## src/rtl/dmem_pkg.sv

```systemverilog
// Shared types and helpers for the data memory controller.
// Optional parity support (DMEM_PARITY_EN) uses the parity() helper.
package dmem_pkg;

   typedef enum logic {CLEAR, RUN} state_t;

   // Even-parity bit; callers zero-extend narrower words, which leaves the result unchanged.
   function automatic logic parity(input logic [63:0] data);
      return ^data;
   endfunction

endpackage

```

## src/rtl/dmem_clear_seq.sv

```systemverilog
// Post-reset clear sequencer: sweeps every address once, then parks in RUN until the next reset.
// Owns the FSM, the sweep counter and init_busy.
module dmem_clear_seq
   import dmem_pkg::*;
#(
   parameter int ADDR_W = 5
) (
   input  logic              clk,
   input  logic              rst_n,
   output logic              clr_we,
   output logic [ADDR_W-1:0] clr_addr,
   output logic              init_busy
);

   state_t            r_state;
   state_t            w_state_nxt;
   logic [ADDR_W-1:0] r_cnt;
   logic [ADDR_W-1:0] w_cnt_nxt;

   always_ff @(posedge clk or negedge rst_n) begin
      if (!rst_n) begin
         r_state <= CLEAR;
         r_cnt   <= '0;
      end else begin
         r_state <= w_state_nxt;
         r_cnt   <= w_cnt_nxt;
      end
   end

   always_comb begin
      w_state_nxt = r_state;
      w_cnt_nxt   = r_cnt;
      clr_we      = 1'b0;
      clr_addr    = r_cnt;
      init_busy   = 1'b0;
      case (r_state)
         CLEAR: begin
            clr_we    = 1'b1;
            init_busy = 1'b1;
            w_cnt_nxt = r_cnt + 1'b1;
            // Last word is written on this edge; busy drops the cycle after.
            if (r_cnt == {ADDR_W{1'b1}}) w_state_nxt = RUN;
         end
         RUN: ;
         default: w_state_nxt = CLEAR;
      endcase
   end

endmodule

```

## src/rtl/data_mem_ctrl.sv

```systemverilog
// Simple dual-port data memory with post-reset clear sweep, write-protected low region,
// registered read with write-first bypass. Define DMEM_PARITY_EN for per-word parity and rd_perr.
module data_mem_ctrl
   import dmem_pkg::*;
#(
   parameter int DATA_W    = 8,
   parameter int ADDR_W    = 5,
   parameter int PROT_TOP  = 16,
   parameter int CLEAR_VAL = 0
) (
   input  logic              clk,
   input  logic              rst_n,
   input  logic              wr_en,
   input  logic [ADDR_W-1:0] wr_addr,
   input  logic [DATA_W-1:0] wr_data,
   input  logic              rd_en,
   input  logic [ADDR_W-1:0] rd_addr,
   output logic [DATA_W-1:0] rd_data,
   output logic              rd_valid,
   output logic              init_busy,
   output logic              wr_err
`ifdef DMEM_PARITY_EN
  ,output logic              rd_perr
`endif
);

   localparam int              DEPTH = 2**ADDR_W;
   localparam logic [ADDR_W:0] P_TOP = (ADDR_W+1)'(PROT_TOP);
   localparam logic [DATA_W-1:0] P_CLR = DATA_W'(CLEAR_VAL);

   logic [DATA_W-1:0] r_mem [DEPTH];

   logic              w_clr_we;
   logic [ADDR_W-1:0] w_clr_addr;
   logic              w_prot;
   logic              w_user_we;
   logic              w_rd_acc;
   logic              w_bypass;
   logic              w_we;
   logic [ADDR_W-1:0] w_waddr;
   logic [DATA_W-1:0] w_wdata;
   logic [DATA_W-1:0] w_rd_word;

   dmem_clear_seq #(.ADDR_W(ADDR_W)) u_clear_seq (
      .clk       (clk),
      .rst_n     (rst_n),
      .clr_we    (w_clr_we),
      .clr_addr  (w_clr_addr),
      .init_busy (init_busy)
   );

   // PROT_TOP of 0 makes the comparison always false, disabling protection.
   assign w_prot    = ({1'b0, wr_addr} < P_TOP);
   assign w_user_we = wr_en & ~init_busy & ~w_prot;
   assign w_rd_acc  = rd_en & ~init_busy;
   assign w_bypass  = w_user_we & (wr_addr == rd_addr);

   assign w_we    = w_clr_we | w_user_we;
   assign w_waddr = w_clr_we ? w_clr_addr : wr_addr;
   assign w_wdata = w_clr_we ? P_CLR      : wr_data;

   always_ff @(posedge clk) begin
      if (w_we) r_mem[w_waddr] <= w_wdata;
   end

   assign w_rd_word = w_bypass ? wr_data : r_mem[rd_addr];

   always_ff @(posedge clk or negedge rst_n) begin
      if (!rst_n) begin
         rd_data  <= '0;
         rd_valid <= 1'b0;
         wr_err   <= 1'b0;
      end else begin
         rd_valid <= w_rd_acc;
         wr_err   <= wr_en & ~init_busy & w_prot;
         if (w_rd_acc) rd_data <= w_rd_word;
      end
   end

`ifdef DMEM_PARITY_EN
   logic r_par [DEPTH];
   logic w_rd_par;

   always_ff @(posedge clk) begin
      if (w_we) r_par[w_waddr] <= parity(64'(w_wdata));
   end

   assign w_rd_par = w_bypass ? parity(64'(wr_data)) : r_par[rd_addr];

   always_ff @(posedge clk or negedge rst_n) begin
      if (!rst_n) rd_perr <= 1'b0;
      else        rd_perr <= w_rd_acc & (parity(64'(w_rd_word)) != w_rd_par);
   end
`endif

endmodule
```

## config.mk

```make
export PLATFORM = asap7
export DESIGN_NAME = data_mem_ctrl
export DESIGN_NICKNAME = d
export VERILOG_FILES = /design/src/rtl/dmem_pkg.sv /design/src/rtl/dmem_clear_seq.sv /design/src/rtl/data_mem_ctrl.sv
export SDC_FILE = /design/constraint.sdc
export NUM_CORES = 1
export LEC_CHECK = 0
export BUFFER_PORTS_ARGS = -buffer_cell BUFx2_ASAP7_75t_R
export CAP_MARGIN = 20
export CORE_ASPECT_RATIO = 1.25
export CORE_UTILIZATION = 45
export CORNER = BC
export CTS_CLUSTER_SIZE = 10
export DETAILED_ROUTE_END_ITERATION = 8
export PLACE_DENSITY = 0.73
export SYNTH_ARGS = -nofsm -noshare
export SYNTH_HDL_FRONTEND = slang
export SYNTH_HIERARCHICAL = 1
export SYNTH_MINIMUM_KEEP_SIZE = 0
export SYNTH_SLANG_ARGS = --single-unit
```

## constraint.sdc

```tcl
# times in ps, capacitances in fF
create_clock -name clk -period 633 [get_ports clk]
set_input_delay 94.95 -clock clk [delete_from_list [all_inputs] [get_ports clk]]
set_output_delay 94.95 -clock clk [all_outputs]
set_load 1 [all_outputs]
```

==> results.sh, run 1 <==
export IMPL_status="finished clean"
export IMPL_clk_path_buf_depth=3
export IMPL_hold_viol=0
export IMPL_grt_max_degree=61
export IMPL_grt_overflow=0
export IMPL_postCtsSetupBuffers=0
export IMPL_vias_per_cell=7.485
export IMPL_peakVddDrop_mv=3.715
export IMPL_cp_arrival_ps=406
export IMPL_path_class="input port to register"
export IMPL_fin_crit_sh=0.5523
export IMPL_post_cts_resized=0
export IMPL_powerDensity_nw_per_um2=8435
export IMPL_nets=1290
export IMPL_setup_viol=0
export IMPL_wl_um=3517
export IMPL_dieHeight_um=23.96
export IMPL_routabilityCongestion=0.5660
export IMPL_r2r_cells=6
export IMPL_reg2reg_slack_ps=311
export IMPL_syn_avg_cell_area_um2=0.1383
export IMPL_start_util=0.4536
export IMPL_grt_pass1_wl_um=5449
export IMPL_globalRouteTotalUtil=0.09034
export IMPL_ioPinCount=33
export IMPL_hold_class="input port to asynchronous set/reset pin"
export IMPL_drtIter0Drc=237
export IMPL_worst_setup_path_end_kind="register"
export IMPL_io_buffers=32
export IMPL_netlist_instances=1255
export IMPL_via_count=10760
export IMPL_cts_tree="built"
export IMPL_yosysTopAreaCellShare=0.4301
export IMPL_ys_types=38
export IMPL_critPathRequiredTime_ps=689
export IMPL_crit_start="rd_addr[1]"
export IMPL_rows=81
export IMPL_drc=0
export IMPL_fin_skew_ps=9.272
export IMPL_yosys_cell_count_top_type="DFFHQNx1"
export IMPL_cts_clk_slew_worst_paths_ps=10
export IMPL_synth_area_um2=173.6
export IMPL_synthArstFlopShare=0.05882
export IMPL_avgRoutedWirePerCell_um=2.446
export IMPL_ys_flop_type="DFFHQNx1"
export IMPL_die_w_um=19.57
export IMPL_clock_fmax_mhz=2860
export IMPL_setup_slack_ps=283.4
export IMPL_cts_root_buf="BUFx8"
export IMPL_ys_top_cells_by_area="DFFHQNx1, NAND2x1, NOR2x1"
export IMPL_path_max_fanout=46
export IMPL_grt_pass1_vias=10090
export IMPL_synth_warnings=33
export IMPL_clock_latency_ps=77
export IMPL_clock_sinks=272
export IMPL_yosys_area_top_type="DFFHQNx1"
export IMPL_r2r_start="u_clear_seq/r_state$_DFF_PN0_"
export IMPL_drv_cap=0
export IMPL_rsz0062_at_grt="false"
export IMPL_drtPass1Iterations=4
export IMPL_r2r_end="r_mem[21][7]$_DFFE_PP_"
export IMPL_ant_nets=0
export IMPL_dr_wl_m4_um=307
export IMPL_yosys_top_cells_count="DFFHQNx1, NAND2x1, NOR2x1"
export IMPL_wl_m2_um=1314
export IMPL_place_worst_setup_slack_ps=233.3
export IMPL_cts_inserted_buffers=31
export IMPL_p_leak_uw=0.1151
export IMPL_timing_final_max_slew_violations=0
export IMPL_n_antenna_cell=0
export IMPL_drive_gt1_frac=0.2915
export IMPL_synthToLayoutAreaGrowth_pct=7.367
export IMPL_relSlewSlack=0.4805
export IMPL_worst_slew_pin_slew_ps=166.2
export IMPL_synth_seq_area_share=0.4651
export IMPL_holdBufCountCts=0
export IMPL_core_um2=382.6
export IMPL_startpoint_type="input port"
export IMPL_dp_hpwl_um=2398
export IMPL_htree_levels=1
export IMPL_route_m3_wl_um=1817
export IMPL_setup_tns_ps=0
export IMPL_fin_crit_ps=349.6
export IMPL_ys_ff_latch=272
export IMPL_die_area_um2=468.7
power by group:
part	leakage [uW]	internal (uW)	switching [uW]	total, uW
logic	0.0611	84.7	74.0	159
clock network	0.0102	449	268	717
registers	0.0439	679	16.7	696
critical path: stages:
cell     delay (ps)
BUFx2            51
INVx1            82
BUFx3            50
AO21x1           24
OA22x2           18
AO21x1           17
NAND2x1          10
OA31x2           20
layout by cell type, fill, tap and decap left out, types with 11 or more instances in the layout:
cell type / n
OA22x2: 32
NAND2x1: 163
AO22x1: 15
TIEHIx1: 16
OR3x1: 18
BUFx2: 40
OA21x2: 69
DFFASRHQNx1: 16
DFFHQNx1: 256
BUFx16f: 28
INVx1: 39
NOR2x1: 143
OAI21x1: 67
AND2x2: 130
OR2x2: 14
AND3x1: 11
OA211x2: 31
AO21x1: 124
layout make-up:
class | instances | area (um2)
tap | 162 | 4.724
tie | 16 | 0.6998
inverter | 42 | 1.895
fill | 1874 | 196.3
clock inverter | 2 | 0.4666
sequential | 272 | 80.71
multi-input combinational | 868 | 84.99
clock buffer | 39 | 10.09
timing repair buffer | 37 | 2.770
state kept, by name, indices dropped and copies added (netlist names):
signal,flops
r_mem,256
rd_data,8
u_clear_seq/clr_addr,5
rd_valid,1
u_clear_seq/r_state,1
wr_err,1
stage by stage:
stage,total power [uW],cells,area (um2),hold slack (ps),utilization
after detailed placement,870.1,1397,175.8,34.53,0.4594
after global placement,869.5,1397,175.8,34.21,0.4594
after floorplan,847.1,1269,174.2,33.13,-
after CTS,1577,1438,186.3,25.56,0.4870
final,1572,1438,186.3,22.04,0.4870
after global routing,1606,1438,186.3,22.60,0.4870
logic make-up (layout without fill, tap and decap cells):
| family | Yosys count | count (layout) | synth area share |
|---|---|---|---|
| simple gates | 498 | 498 | 0.2543 |
| other cells | 2 | 16 | 0.0005040 |
| flops | 272 | 272 | 0.4651 |
| compound gates | 362 | 362 | 0.2277 |
| xor+xnor | 8 | 8 | 0.007644 |
| buf+inv | 113 | 120 | 0.04477 |
worst max-delay path by stage:
stage,cells past startpoint,to,slack [ps]
final,8,rd_data[1]$_DFFE_PN0P_,283
after global routing,8,rd_data[1]$_DFFE_PN0P_,284
after CTS,8,rd_data[4]$_DFFE_PN0P_,306
after detailed placement,8,rd_data[4]$_DFFE_PN0P_,233
after global placement,8,rd_data[1]$_DFFE_PN0P_,237
after floorplan,9,r_mem[19][5]$_DFFE_PP_,367
routing by layer:
layer | share of wire | vias to the layer above | global-route usage
M1 | - | 4186 | -
M2 | 0.37 | 6013 | 0.2027
M3 | 0.52 | 491 | 0.1969
M4 | 0.087 | 74 | 0.01876
M5 | 0.022 | 0 | 0.01877
M6 | 0 | 0 | 0
M7 | 0 | - | 0
No activity file was read; power rests on OpenSTA's default activity.
==> inputs of run 2 (changes only) <==
--- a/config.mk
+++ b/config.mk
@@ -5,6 +5,7 @@
 export SDC_FILE = /design/constraint.sdc
 export NUM_CORES = 1
 export LEC_CHECK = 0
+export ABC_AREA = 1
 export BUFFER_PORTS_ARGS = -buffer_cell BUFx2_ASAP7_75t_R
 export CAP_MARGIN = 20
 export CORE_ASPECT_RATIO = 1.25
==> constraint.sdc (replaced) <==
# times in ps, capacitances in fF
create_clock -name clk -period 370 [get_ports clk]
set_input_delay 55.5 -clock clk [delete_from_list [all_inputs] [get_ports clk]]
set_output_delay 55.5 -clock clk [all_outputs]
set_load 1 [all_outputs]
==> run 2 against run 1 <==
  * Via count increased by 16%
  * Worst hold slack got worse by 16 ps
  * Power increased by 72%
  * Utilization decreased by 0.19 points
  * Sequential power increased by 68%
  * Largest power group unchanged
==> results.sh, run 2 <==
export IMPL_critPathRequiredTime_ps=435
export IMPL_clock_fmax_mhz=3437
export IMPL_fin_area_um2=205.6
export IMPL_r2r_end="r_mem[17][1]$_DFFE_PP_"
export IMPL_drtPass1Iterations=4
export IMPL_htree_levels=1
export IMPL_start_util=0.4561
export IMPL_peakVddDrop_mv=5.324
export IMPL_path_class="register to register"
export IMPL_fin_crit_ps=291.0
export IMPL_postCtsSetupBuffers=0
export IMPL_grt_pass1_wl_um=6390
export IMPL_yosys_cell_count_top_type="DFFHQNx1"
export IMPL_grt_max_degree=65
export IMPL_largest_reg_flops=256
export IMPL_ys_top_cells_by_area="DFFHQNx1, OAI21x1, AOI21x1"
export IMPL_syn_avg_cell_area_um2=0.1373
export IMPL_fin_crit_sh=0.7864
export IMPL_final_cell_mix="DFFHQNx1, OAI21x1, AO21x1"
export IMPL_clock_latency_ps=77
export IMPL_grt_overflow=0
export IMPL_r2r_start="u_clear_seq/r_state$_DFF_PN0_"
export IMPL_cts_clk_slew_worst_paths_ps=10
export IMPL_drv_cap=0
export IMPL_relSlewSlack=0.3649
export IMPL_yosys_area_top_type="DFFHQNx1"
export IMPL_rsz0062_at_grt="false"
export IMPL_drc=0
export IMPL_timing_final_max_slew_violations=0
export IMPL_ant_nets=0
export IMPL_path_max_fanout=16
export IMPL_netlist_instances=1408
export IMPL_setup_tns_ps=0
export IMPL_via_count=12460
export IMPL_die_area_um2=516.9
export IMPL_cts_root_buf="BUFx8"
export IMPL_hold_class="input port to register"
export IMPL_fin_skew_ps=10.57
export IMPL_die_w_um=20.54
export IMPL_p_leak_uw=0.1127
export IMPL_drtIter0Drc=274
export IMPL_slowest_delay_ps=68
export IMPL_clk_path_buf_depth=3
export IMPL_nets=1439
export IMPL_cts_tree="built"
export IMPL_worstHoldEndpoint="rd_data[2]$_DFFE_PN0P_"
export IMPL_clock_sinks=272
export IMPL_io_buffers=32
export IMPL_worst_setup_path_end_kind="register"
export IMPL_whs_ps=5.735
export IMPL_ys_types=34
export IMPL_hold_viol=0
export IMPL_synthToLayoutAreaGrowth_pct=6.358
export IMPL_core_um2=423.8
export IMPL_ys_ff_latch=272
export IMPL_globalRouteTotalUtil=0.09602
export IMPL_synth_seq_area_share=0.4176
export IMPL_status="finished clean"
export IMPL_crit_path_cell_trace="BUFx3 > NAND2x1 > OA21x2 > INVx1 > AND3x2 > NAND2x1 > NOR2x1 > AO21x1"
export IMPL_grt_pass1_vias=11240
export IMPL_vias_per_cell=7.829
export IMPL_wl_um=4118
export IMPL_yosys_top_cells_count="DFFHQNx1, OAI21x1, AO21x1"
export IMPL_synth_warnings=33
export IMPL_routabilityCongestion=0.5971
export IMPL_layout_commonest_cell="DFFHQNx1"
export IMPL_synth_area_um2=193.3
export IMPL_cpMostUsedCell="NAND2x1"
export IMPL_crit_path_top_delay_cell="DFFASRHQNx1"
export IMPL_dpl_cell_area_um2=194.7
export IMPL_r2r_cells=8
export IMPL_dieHeight_um=25.17
export IMPL_yosysTopAreaCellShare=0.3862
export IMPL_cp_arrival_ps=356
export IMPL_crit_family="simple AND/OR/NAND/NOR gates"
export IMPL_cts_inserted_buffers=31
export IMPL_dp_hpwl_um=2792
export IMPL_hold_path_depth=3
export IMPL_reg2reg_slack_ps=79
export IMPL_synthArstFlopShare=0.05882
export IMPL_worst_slew_pin_slew_ps=203.2
export IMPL_ioPinCount=33
export IMPL_rows=85
export IMPL_ys_flop_type="DFFHQNx1"
export IMPL_min_delay_start="rd_en"
export IMPL_drive_gt1_frac=0.1575
export IMPL_startpoint_type="register"
export IMPL_avgRoutedWirePerCell_um=2.587
export IMPL_regMostFlops="r_mem"
export IMPL_powerDensity_nw_per_um2=13120
export IMPL_setup_viol=0
export IMPL_worst_path_buf_inv=2
export IMPL_n_antenna_cell=0
[run 2: worst max-delay path by stage]
| stage | from | end | cells after the start | slack [ps] |
|---|---|---|---|---|
| 6_report | u_clear_seq/r_state$_DFF_PN0_ | r_mem[17][1]$_DFFE_PP_ | 8 | 79 |
| 5_1_grt | u_clear_seq/r_state$_DFF_PN0_ | r_mem[16][7]$_DFFE_PP_ | 7 | 72 |
| 4_1_cts | u_clear_seq/r_state$_DFF_PN0_ | r_mem[17][1]$_DFFE_PP_ | 8 | 85 |
| 3_5_place_dp | rd_addr[0] | rd_data[6]$_DFFE_PN0P_ | 10 | 89 |
| 3_3_place_gp | rd_addr[0] | rd_data[6]$_DFFE_PN0P_ | 10 | 88 |
| 2_1_floorplan | u_clear_seq/r_state$_DFF_PN0_ | r_mem[25][2]$_DFFE_PP_ | 10 | 123 |
[run 2: cells by family after synthesis]
kind of cell,Yosys count,synth area share
and+or+nand+nor,296,0.1442
DFF,272,0.4176
xor gates and xnor gates,6,0.005054
buffers and inverters,206,0.07497
AOI/OAI and AO/OA,626,0.3577
other,2,0.0004526
[run 2: power by group]
part	switching, uW	internal, uW
registers	20.5	1150
logic	196	114
clock network	461	757
total	678	2020
[run 2: final cells by class]
type	count	area [um2]
fill	2042	218.2
multi-input combinational	928	98.05
sequential	272	80.71
clock buffer	36	9.871
timing repair buffer	79	6.736
tap	170	4.957
inverter	89	4.097
tie	16	0.6998
clock inverter	2	0.4666
[run 2: routing by layer]
layer | track usage | part of all wire | up-vias | routed length (um)
M4 | 0.01409 | 0.075 | 92 | 310
M6 | 0 | 0 | 0 | 0
M7 | 0 | 0 | - | 0
M2 | 0.2173 | 0.37 | 7085 | 1504
M1 | - | - | 4711 | -
M5 | 0.02133 | 0.025 | 0 | 105
M3 | 0.2100 | 0.53 | 575 | 2198
[run 2: stage by stage]
step / utilization / std cells / power, uW / setup WS (ps)
3_5_place_dp: 0.4595 / 1547 / 1502 / 88.88
6_report: 0.4851 / 1592 / 2697 / 79.03
5_1_grt: 0.4851 / 1592 / 2755 / 71.77
4_1_cts: 0.4851 / 1592 / 2699 / 85.24
2_1_floorplan: - / 1422 / 1456 / 122.6
3_3_place_gp: 0.4595 / 1547 / 1500 / 88.37
[run 2: worst reg2reg max path, stage delays in order (launching register included)]
cell,delay (ps)
DFFASRHQNx1,68
BUFx3,34
NAND2x1,14
OA21x2,19
INVx1,8
AND3x2,34
NAND2x1,68
NOR2x1,17
AO21x1,19
[run 2: what timing repair did]
item,CTS,global route
hold buffers,7,0
endpoints found under the hold margin,20,0
endpoints found under the setup margin,0,0
resized for setup,0,0
==> inputs of run 3 (changes only) <==
--- a/config.mk
+++ b/config.mk
@@ -5,7 +5,7 @@
 export SDC_FILE = /design/constraint.sdc
 export NUM_CORES = 1
 export LEC_CHECK = 0
-export ABC_AREA = 1
+export ABC_AREA = 0
 export BUFFER_PORTS_ARGS = -buffer_cell BUFx2_ASAP7_75t_R
 export CAP_MARGIN = 20
 export CORE_ASPECT_RATIO = 1.25
@@ -13,7 +13,7 @@
 export CORNER = BC
 export CTS_CLUSTER_SIZE = 10
 export DETAILED_ROUTE_END_ITERATION = 8
-export PLACE_DENSITY = 0.73
+export PLACE_DENSITY = 0.75
 export SYNTH_ARGS = -nofsm -noshare
 export SYNTH_HDL_FRONTEND = slang
 export SYNTH_HIERARCHICAL = 1
==> constraint.sdc (replaced) <==
# times in ps, capacitances in fF
create_clock -name clk -period 250 [get_ports clk]
set_input_delay 37.5 -clock clk [delete_from_list [all_inputs] [get_ports clk]]
set_output_delay 37.5 -clock clk [all_outputs]
set_load 1 [all_outputs]
==> run 3 against run 2 <==
  * Utilization up 1.6 points
  * Clock power up 48%
  * Highest routed layer unchanged
  * Final cell count down 6.5%
  * Wire length down 14%
  * Power up 48%
  * Register-to-register slack worse by 71 ps
  * Critical endpoint is now r_mem[1][7]$_DFFE_PP_
  * Die area down 9.3%
  * Critical path depth down 2
  * Via count down 12%
  * Sequential power up 50%
==> results.sh, run 3 (synthesized netlist as in run 1, its figures left out) <==
export IMPL_status="finished clean"
export IMPL_die_area_um2=468.7
export IMPL_drive_gt1_frac=0.3255
export IMPL_r2r_end="r_mem[1][7]$_DFFE_PP_"
export IMPL_start_util=0.4536
export IMPL_cp_arrival_ps=299
export IMPL_grt_max_degree=36
export IMPL_drc=0
export IMPL_dp_hpwl_um=2468
export IMPL_clock_sinks=272
export IMPL_fin_crit_sh=0.9697
export IMPL_whs_ps=4.421
export IMPL_drv_cap=0
export IMPL_postCtsSetupBuffers=0
export IMPL_cts_root_buf="BUFx8"
export IMPL_dieHeight_um=23.96
export IMPL_cts_tree="built"
export IMPL_layout_commonest_cell="DFFHQNx1"
export IMPL_ant_nets=0
export IMPL_worst_setup_path_end_kind="register"
export IMPL_multi_input_area_um2=85.45
export IMPL_io_buffers=32
export IMPL_clock_latency_ps=76
export IMPL_globalRouteTotalUtil=0.09114
export IMPL_peakVddDrop_mv=8.531
export IMPL_die_w_um=19.57
export IMPL_place_worst_setup_slack_ps=12.79
export IMPL_hold_class="input port to register"
export IMPL_crit_end="r_mem[1][7]$_DFFE_PP_"
export IMPL_avgRoutedWirePerCell_um=2.388
export IMPL_worst_slew_pin_slew_ps=80.32
export IMPL_p_leak_uw=0.1205
export IMPL_nets=1343
export IMPL_relSlewSlack=0.7490
export IMPL_fin_crit_ps=242.4
export IMPL_setup_slack_ps=7.574
export IMPL_wl_um=3555
export IMPL_regArea_um2=80.71
export IMPL_drtPass1Iterations=4
export IMPL_crit_start="u_clear_seq/r_state$_DFF_PN0_"
export IMPL_n_antenna_cell=0
export IMPL_synthToLayoutAreaGrowth_pct=10.46
export IMPL_path_class="register to register"
export IMPL_clk_path_buf_depth=3
export IMPL_regMostFlops="r_mem"
export IMPL_grt_pass1_wl_um=5516
export IMPL_rows=81
export IMPL_r2r_start="u_clear_seq/r_state$_DFF_PN0_"
export IMPL_path_max_fanout=11
export IMPL_cts_clk_slew_worst_paths_ps=10
export IMPL_grt_overflow=0
export IMPL_setup_viol=0
export IMPL_nFillCells=1874
export IMPL_p_total_uw=3980
export IMPL_setup_tns_ps=0
export IMPL_critPathRequiredTime_ps=306
export IMPL_core_um2=382.6
export IMPL_ioPinCount=33
export IMPL_startpoint_type="register"
export IMPL_via_count=10970
export IMPL_htree_levels=1
export IMPL_largest_reg_flops=256
export IMPL_hold_viol=0
export IMPL_fin_skew_ps=8.918
export IMPL_final_core_util=0.5010
export IMPL_timing_final_max_slew_violations=0
export IMPL_cts_inserted_buffers=31
export IMPL_drtIter0Drc=162
export IMPL_r2r_cells=6
export IMPL_grt_pass1_vias=10300
export IMPL_vias_per_cell=7.367
export IMPL_clock_fmax_mhz=4125
export IMPL_routabilityCongestion=0.5937
export IMPL_final_cell_mix="DFFHQNx1, NAND2x1, NOR2x1"
export IMPL_powerDensity_nw_per_um2=20760
export IMPL_reg2reg_slack_ps=8
export IMPL_rsz0062_at_grt="false"
## run 3: worst min path at each step
stage,to,startpoint,cells past startpoint
after global routing,rd_valid$_DFF_PN0_,rd_en,4
after global placement,r_mem[17][3]$_DFFE_PP_,r_mem[17][3]$_DFFE_PP_,1
after floorplan,rd_data[0]$_DFFE_PN0P_,rst_n,0
after CTS,rd_valid$_DFF_PN0_,rd_en,4
final,rd_valid$_DFF_PN0_,rd_en,4
after detailed placement,r_mem[17][3]$_DFFE_PP_,r_mem[17][3]$_DFFE_PP_,1
## run 3: what timing repair did
| item | 4_1_cts | 5_1_grt |
|---|---|---|
| setup endpoints to repair | 0 | 0 |
| hold buffers | 21 | 0 |
| resized for setup | 0 | 0 |
| endpoints found under the hold margin | 25 | 0 |
## run 3: layer usage
metal,vias to the layer above,GRT usage,wire length [um]
M7,-,0,0
M6,0,0,0
M1,4294,-,-
M3,528,0.1971,1820
M2,6089,0.2088,1300
M5,0,0.01459,59
M4,59,0.02050,374
## run 3: worst max-delay path, cell delays in order, from the launching register on
cell         delay [ps]
DFFASRHQNx1          65
INVx3                25
OR2x2                22
AO21x1               33
BUFx3                24
NOR2x1               34
NOR2x1               14
## run 3: metrics by stage
stage / cells / cell area [um2]
finish: 1489 / 191.7
global route: 1489 / 191.7
CTS: 1489 / 191.7
detailed placement: 1429 / 179.8
global placement: 1429 / 179.8
floorplan: 1269 / 174.9
## run 3: final cells by class
type,instances,area share
clock buffer,37,0.05187
clock inverter,2,0.002434
inverter,42,0.009963
multi-input combinational,868,0.4457
sequential,272,0.4210
tap,162,0.02464
tie,16,0.003650
timing repair buffer,90,0.04069
## run 3: power by group
part / internal (uW) / switching [uW] / total [uW] / leakage [uW]
Combinational: 224 / 195 / 420 / 0.0666
Clock: 1120 / 674 / 1800 / 0.0101
Sequential: 1720 / 41.3 / 1760 / 0.0439
Total: 3070 / 910 / 3980 / 0.121
